==> src/rtl/data_memory_if.sv <==
// Load/store port between the memory-access stage (master) and data_memory (slave).
interface data_memory_if #(
  parameter int ADDR_W = 8,
  parameter int DATA_W = 16
);
  logic [ADDR_W-1:0] address_to_main_memory;
  logic              data_to_memory_write_en;
  logic [DATA_W-1:0] data_to_main_memory;
  logic [DATA_W-1:0] data_from_main_memory;
  logic              mem_ready;

  modport master (
    output address_to_main_memory,
    output data_to_memory_write_en,
    output data_to_main_memory,
    input  data_from_main_memory,
    input  mem_ready
  );

  modport slave (
    input  address_to_main_memory,
    input  data_to_memory_write_en,
    input  data_to_main_memory,
    output data_from_main_memory,
    output mem_ready
  );
endinterface

==> src/rtl/data_memory.sv <==
// Main data memory: combinational read, synchronous write, DEPTH x DATA_W array.
// Define DATA_MEM_CLEAR_EN to compile in the reset-time zeroing sweep gated by mem_ready.
module data_memory #(
  parameter int ADDR_W = 8,
  parameter int DATA_W = 16,
  parameter int DEPTH  = 256
) (
  input  logic            clk,
  input  logic            rst_n,
  data_memory_if.slave    bus
);

  logic [DATA_W-1:0] mem [DEPTH];

  logic              mem_we;
  logic [ADDR_W-1:0] mem_waddr;
  logic [DATA_W-1:0] mem_wdata;
  logic              ready;

`ifdef DATA_MEM_CLEAR_EN

  typedef enum logic {
    CLEAR = 1'b0,
    READY = 1'b1
  } state_t;

  state_t            state;
  state_t            state_nxt;
  logic [ADDR_W-1:0] clr_idx;
  logic [ADDR_W-1:0] clr_idx_nxt;

  always_ff @(posedge clk or negedge rst_n) begin
    if (!rst_n) begin
      state   <= CLEAR;
      clr_idx <= '0;
    end else begin
      state   <= state_nxt;
      clr_idx <= clr_idx_nxt;
    end
  end

  // The sweep owns the write port in CLEAR; user writes only reach it in READY.
  always_comb begin
    state_nxt   = state;
    clr_idx_nxt = clr_idx;
    mem_we      = 1'b0;
    mem_waddr   = bus.address_to_main_memory;
    mem_wdata   = bus.data_to_main_memory;
    case (state)
      CLEAR: begin
        mem_we      = 1'b1;
        mem_waddr   = clr_idx;
        mem_wdata   = '0;
        clr_idx_nxt = clr_idx + 1'b1;
        if (clr_idx == ADDR_W'(DEPTH - 1)) begin
          state_nxt = READY;
        end
      end
      READY: begin
        mem_we = bus.data_to_memory_write_en;
      end
      default: begin
        state_nxt = CLEAR;
      end
    endcase
  end

  // ready is a decode of the state register alone, so it is glitch-free and registered.
  assign ready = (state == READY);

  always_comb begin
    bus.data_from_main_memory = '0;
    if (ready) begin
      bus.data_from_main_memory = mem[bus.address_to_main_memory];
    end
  end

`else

  logic unused_rst_n;
  assign unused_rst_n = rst_n;

  assign ready     = 1'b1;
  assign mem_we    = bus.data_to_memory_write_en;
  assign mem_waddr = bus.address_to_main_memory;
  assign mem_wdata = bus.data_to_main_memory;

  assign bus.data_from_main_memory = mem[bus.address_to_main_memory];

`endif

  assign bus.mem_ready = ready;

  always_ff @(posedge clk) begin
    if (mem_we) begin
      mem[mem_waddr] <= mem_wdata;
    end
  end

`ifndef SYNTHESIS
  a_we_known: assert property (@(posedge clk) ready |-> !$isunknown(bus.data_to_memory_write_en));
`endif

endmodule

==> src/flat_wrapper.sv <==
// flat-port wrapper written by rule: the top's interface ports become plain ports
module data_memory_flat 
#(
  parameter int ADDR_W = 8,
  parameter int DATA_W = 16,
  parameter int DEPTH  = 256
)
  (clk, rst_n, bus_address_to_main_memory, bus_data_to_memory_write_en, bus_data_to_main_memory, bus_data_from_main_memory, bus_mem_ready);
  data_memory_if #(.ADDR_W(ADDR_W), .DATA_W(DATA_W)) bus_i ();
  input  logic clk;
  input  logic rst_n;
  input wire logic [$bits(bus_i.address_to_main_memory)-1:0] bus_address_to_main_memory;
  input wire logic [$bits(bus_i.data_to_memory_write_en)-1:0] bus_data_to_memory_write_en;
  input wire logic [$bits(bus_i.data_to_main_memory)-1:0] bus_data_to_main_memory;
  output wire logic [$bits(bus_i.data_from_main_memory)-1:0] bus_data_from_main_memory;
  output wire logic [$bits(bus_i.mem_ready)-1:0] bus_mem_ready;
  assign bus_i.address_to_main_memory = bus_address_to_main_memory;
  assign bus_i.data_to_memory_write_en = bus_data_to_memory_write_en;
  assign bus_i.data_to_main_memory = bus_data_to_main_memory;
  assign bus_data_from_main_memory = bus_i.data_from_main_memory;
  assign bus_mem_ready = bus_i.mem_ready;
  data_memory #(.ADDR_W(ADDR_W), .DATA_W(DATA_W), .DEPTH(DEPTH)) u_core (.clk(clk), .rst_n(rst_n), .bus(bus_i));
endmodule
==> config.mk <==
export PLATFORM = asap7
export DESIGN_NAME = data_memory_flat
export DESIGN_NICKNAME = d
export VERILOG_FILES = /design/src/rtl/data_memory_if.sv /design/src/rtl/data_memory.sv /design/src/flat_wrapper.sv
export SDC_FILE = /design/constraint.sdc
export NUM_CORES = 2
export LEC_CHECK = 0
export BUFFER_PORTS_ARGS = -buffer_cell BUFx3_ASAP7_75t_R
export CORE_ASPECT_RATIO = 1.2
export CORE_MARGIN = 1
export CORE_UTILIZATION = 33
export CORNER = WC
export CTS_CLUSTER_DIAMETER = 5
export DETAILED_ROUTE_END_ITERATION = 16
export GPL_TIMING_DRIVEN = 0
export SLEW_MARGIN = 20
export SYNTH_ARGS = -nofsm -noshare
export SYNTH_HDL_FRONTEND = slang
export SYNTH_SLANG_ARGS = --single-unit
==> constraint.sdc <==
# times in ps, capacitances in fF
create_clock -name clk -period 980 [get_ports clk]
set_input_delay 196 -clock clk [delete_from_list [all_inputs] [get_ports clk]]
set_output_delay 196 -clock clk [all_outputs]
set_load 1 [all_outputs]
After elaboration in Yosys (flattened, before gate mapping)
Memory sizes are Yosys's and may differ from the RTL's.
Cells that the tools add are included.
{"block": "totals", "ff_bits": 0, "ram_bits": 4096, "inputBits": 27, "word_cells": 3, "mem_count": 1}
{"block": "op_classes", "muxes": 2}
{"name": "u_core.mem", "words": 256, "word_bits": 16, "rd": 1, "rd_ports_with_merged_regs": 0, "write_ports": 1, "line_no": "data_memory.sv:13", "source": "logic [DATA_W-1:0] mem [DEPTH];"}
{"op": "1-bit two-way mux", "n": 2}

Depth between registers and ports, before layout
{"block": "depth", "depth_word": 2, "depth_mapped": 12}

Least setup slack after synthesis
OpenSTA, ideal clock, no wires.
{"block": "synth_timing", "path_kind": "input port to output port", "from": "input port bus_address_to_main_memory[1]", "to": "output port bus_data_from_main_memory[0]", "t_arrival_ps": 632.9, "setup_slack_ps": 151.1, "stages": 12, "n_path_buf": 6, "path_cell_list": "BUFx6f BUFx6f BUFx4f BUFx6f BUFx3 NAND2x1 OA211x2 OA33x2 AO21x1 AND4x1 OA211x2 BUFx3"}
{"block": "synth_between", "elab_chain_cells": 1}
{"item": "start, declared", "line_no": "flat_wrapper.sv:12", "source": "input wire logic [$bits(bus_i.address_to_main_memory)-1:0] bus_address_to_main_memory;"}
{"item": "memory 256 x 16 bit"}
{"item": "end, declared", "line_no": "flat_wrapper.sv:15", "source": "output wire logic [$bits(bus_i.data_from_main_memory)-1:0] bus_data_from_main_memory;"}
Every way passes these cells.

Final worst setup path
{"block": "layout_timing", "from": "input port bus_address_to_main_memory[0]", "to": "output port bus_data_from_main_memory[6]"}
Same word-level chain as after synthesis.

==> impl_metrics.toml <==
[detailed_routing]
drc_errors = 0
avgViaCountPerCell = 8.75
wire_per_inst_microns = 4.08
wirelength_microns = 97900
detailedRoute.firstIterationViolations = 5937
route.vias.total = 210000
detail_route.first_pass.iterations = 8
drt.antenna.violating_nets = 0

[run]
cap_violations = 0

[status]
violated_checks = "setup timing"
outcome = "complete, but fails checks"

[placement]
dp.final_hpwl_microns = 72300
placedInstanceArea_sq_mm = 0.00278
port_buffers = 18
place.gp.congestion = 0.667

[sta]
rsz0062_at_grt = "true"
slew-limit-headroom_pct = 20.0
holdWs_ps = 51.0
slew_viol_final = 0
fmax_mhz = 939
clock-skew-final_ps = 0
worst-slew-pin-transition_ps = 256
setup_viol = 16
post-route-min-period_ps = 1065
min_period_over_period_pct = 109
fin_setup_tns_ps = -1094
post-route-worst-setup-slack_ps = -85.2
timing_hold_violations_final = 0

[worst_setup_path]
critical-path-slowest-cell = "OA211x2_ASAP7_75t_R"
critical_path_arrival_ps = 869
cp.required_ps = 784
critPathLaunchType = "input port"
critPathMaxStageDelay_ps = 80
crit_type = "input port to output pin"
path_buf_inv = 6
crit_path_end_kind = "output pin"
largest_fanout_on_the_critical_path = 10
critical-path-top-delay-family = "compound AO/OA/AOI/OAI gates"
worstPathCellList = "BUFx6f > BUFx12f > BUFx4f > BUFx12f > OA211x2 > OA33x2 > AO21x1 > AND4x1 > OA22x2 > OA211x2 > BUFx3 > BUFx3"

[synth]
seq_area_frac_synth_pct = 43.7
postSynthAreaPerCell_sq_um = 0.126
syn_inst = 21800
synth.distinct_cells = 27
synth_seq_cells = 4096
synth.yosys.warnings = 1
synth.cell_area_sq_mm = 0.00273
synthesis.nets = 21800

[power]
powerDensity_mw_per_mm2 = 4090
leakage_nw = 37800
worst_ir_drop_vdd_mv = 2.52

[clock_tree]
clock_sinks = 4096
clk-insertion-delay-late_ps = 196
cts_tree = "done"
clock_path_buffers = 4
cts.clk_slew.worst_paths_ps = 18
number_of_h_tree_levels = 5
cts_root_buffer = "BUFx24_ASAP7_75t_R"
cts_buffers = 454

[global_route]
grtUsageTotal_pct = 12.8
grt_overflow = 0
maximum_number_of_pins_on_one_net_before_global_route_repair = 21
global_route_wire_length_before_repair_microns = 129000
via_count_of_the_first_global_routing_pass = 172000

[floorplan]
rows = 369
starting_utilization_of_the_core_area_pct = 33.1
die_footprint_sq_mm = 0.00866
die_w_microns = 85.1
ioPinCount = 44
core_area_sq_mm = 0.00827
die_h_microns = 102

[layout]
largest_registers = "u_core.mem: 4096 flops"
n_antenna_cell = 0
layout.cell_area.non_filler_sq_mm = 0.00309
final_common_cell = "AO21x1_ASAP7_75t_R"
final_layout_size_suffix_gt1_share_pct = 25.9
largest_reg_flops = 4096
top_register = "u_core.mem"
flow.area_growth_from_synthesis_pct = 12.8
final_cell_mix = "4311 x AO21x1_ASAP7_75t_R, 4168 x NOR2x1_ASAP7_75t_R, 4096 x DFFHQNx1_ASAP7_75t_R"
final_nets = 22300

[worst_hold_path]
hold_path_class = "input port to register"
-- worst paths after layout --
path | depth (start not counted) | from | endpoint | slack, ps
hold reg to reg | 2 | u_core.mem[141][0]$_DFFE_PP_ | u_core.mem[141][0]$_DFFE_PP_ | 106
hold / removal | 2 | bus_data_to_main_memory[7] | u_core.mem[48][7]$_DFFE_PP_ | 51
setup / recovery | 12 | bus_address_to_main_memory[0] | bus_data_from_main_memory[6] | -85
setup reg to reg | 2 | u_core.mem[154][14]$_DFFE_PP_ | u_core.mem[154][14]$_DFFE_PP_ | 772
-- worst register-to-register path: cells and delay by family, from the launching register on --
kind / cells / stage delay (ps)
AOI/OAI and AO/OA: 1 / 38
and+or+nand+nor: 1 / 40
DFF: 1 / 127
-- power breakdown --
part / internal [mW] / switching (mW)
Combinational: 0.740 / 0.708
Sequential: 4.46 / 0.257
Clock: 4.40 / 2.00
Total: 9.60 / 2.97
-- Yosys cell counts --
cell type / instances / area share [%]
BUFx6f_ASAP7_75t_R: 43 / 0.23
OR3x1_ASAP7_75t_R: 9 / 0.029
AND3x1_ASAP7_75t_R: 96 / 0.31
BUFx3_ASAP7_75t_R: 268 / 0.86
AND4x1_ASAP7_75t_R: 64 / 0.24
OA22x2_ASAP7_75t_R: 16 / 0.085
AND5x1_ASAP7_75t_R: 1 / 0.0043
INVx2_ASAP7_75t_R: 1 / 0.0021
AND4x2_ASAP7_75t_R: 3 / 0.013
AND2x4_ASAP7_75t_R: 39 / 0.21
INVx3_ASAP7_75t_R: 1 / 0.0027
NAND2x1_ASAP7_75t_R: 2065 / 6.6
BUFx4f_ASAP7_75t_R: 25 / 0.11
AO21x1_ASAP7_75t_R: 4352 / 14
NOR2x1_ASAP7_75t_R: 4168 / 13
NOR2x2_ASAP7_75t_R: 20 / 0.11
OA33x2_ASAP7_75t_R: 512 / 2.7
AND3x2_ASAP7_75t_R: 1 / 0.0037
DFFHQNx1_ASAP7_75t_R: 4096 / 44
INVx1_ASAP7_75t_R: 2055 / 3.3
BUFx12f_ASAP7_75t_R: 59 / 0.57
OR2x2_ASAP7_75t_R: 25 / 0.080
AND2x2_ASAP7_75t_R: 42 / 0.13
BUFx2_ASAP7_75t_R: 1724 / 4.6
AND3x4_ASAP7_75t_R: 11 / 0.082
OA211x2_ASAP7_75t_R: 2064 / 8.8
TIEHIx1_ASAP7_75t_R: 1 / 0.0016
-- logic make-up (layout without fill, tap and decap cells) --
| group | after synthesis | in the layout | synth area share, % |
|---|---|---|---|
| AND/OR/NAND/NOR | 6544 | 6544 | 21.1 |
| buffers and inverters | 4176 | 5133 | 9.65 |
| AO/OA/AOI/OAI | 6944 | 6944 | 25.5 |
| flip-flops | 4096 | 4096 | 43.7 |
| other | 1 | 1 | 0.00160 |
-- layout make-up --
class	count	area (sq um)
buffer	2109	184
clock buffer	603	234
clock inverter	254	52.5
fill	38100	5190
inverter	2057	90.1
multi-input combinational	13500	1280
sequential	4096	1190
tap	1294	37.7
tie	1	0.0437
timing repair buffer	110	15.0
-- per-layer routing --
metal	routed length (microns)	part of all wire (%)	global-route usage [%]
M2	32200	33	26.7
M3	47000	48	26.2
M4	13100	13	5.04
M5	5140	5.2	4.36
M6	145	0.15	0.135
M7	363	0.37	0.430
-- through the flow --
| step | util (%) | power (mW) | setup WS (ps) | std cells |
|---|---|---|---|---|
| after global routing | 37.3 | 12.8 | -72.0 | 24000 |
| after CTS | 37.2 | 12.6 | -67.5 | 24000 |
| final | 37.3 | 12.6 | -85.2 | 24000 |
| after detailed placement | 33.6 | 6.25 | -304 | 23100 |
| after floorplan | - | 5.94 | 151 | 21800 |
| after global placement | 33.5 | 6.24 | -303 | 23100 |
-- repair_timing --
item	4_1_cts	5_1_grt
hold buffers	11	0
endpoints found under the setup margin	16	16
gates resized for setup	398	160
hold endpoints to repair	44	0
pin swaps	16	52
gates cloned	8	7
setup buffers	13	19
Power figures use the tool's default switching activity.
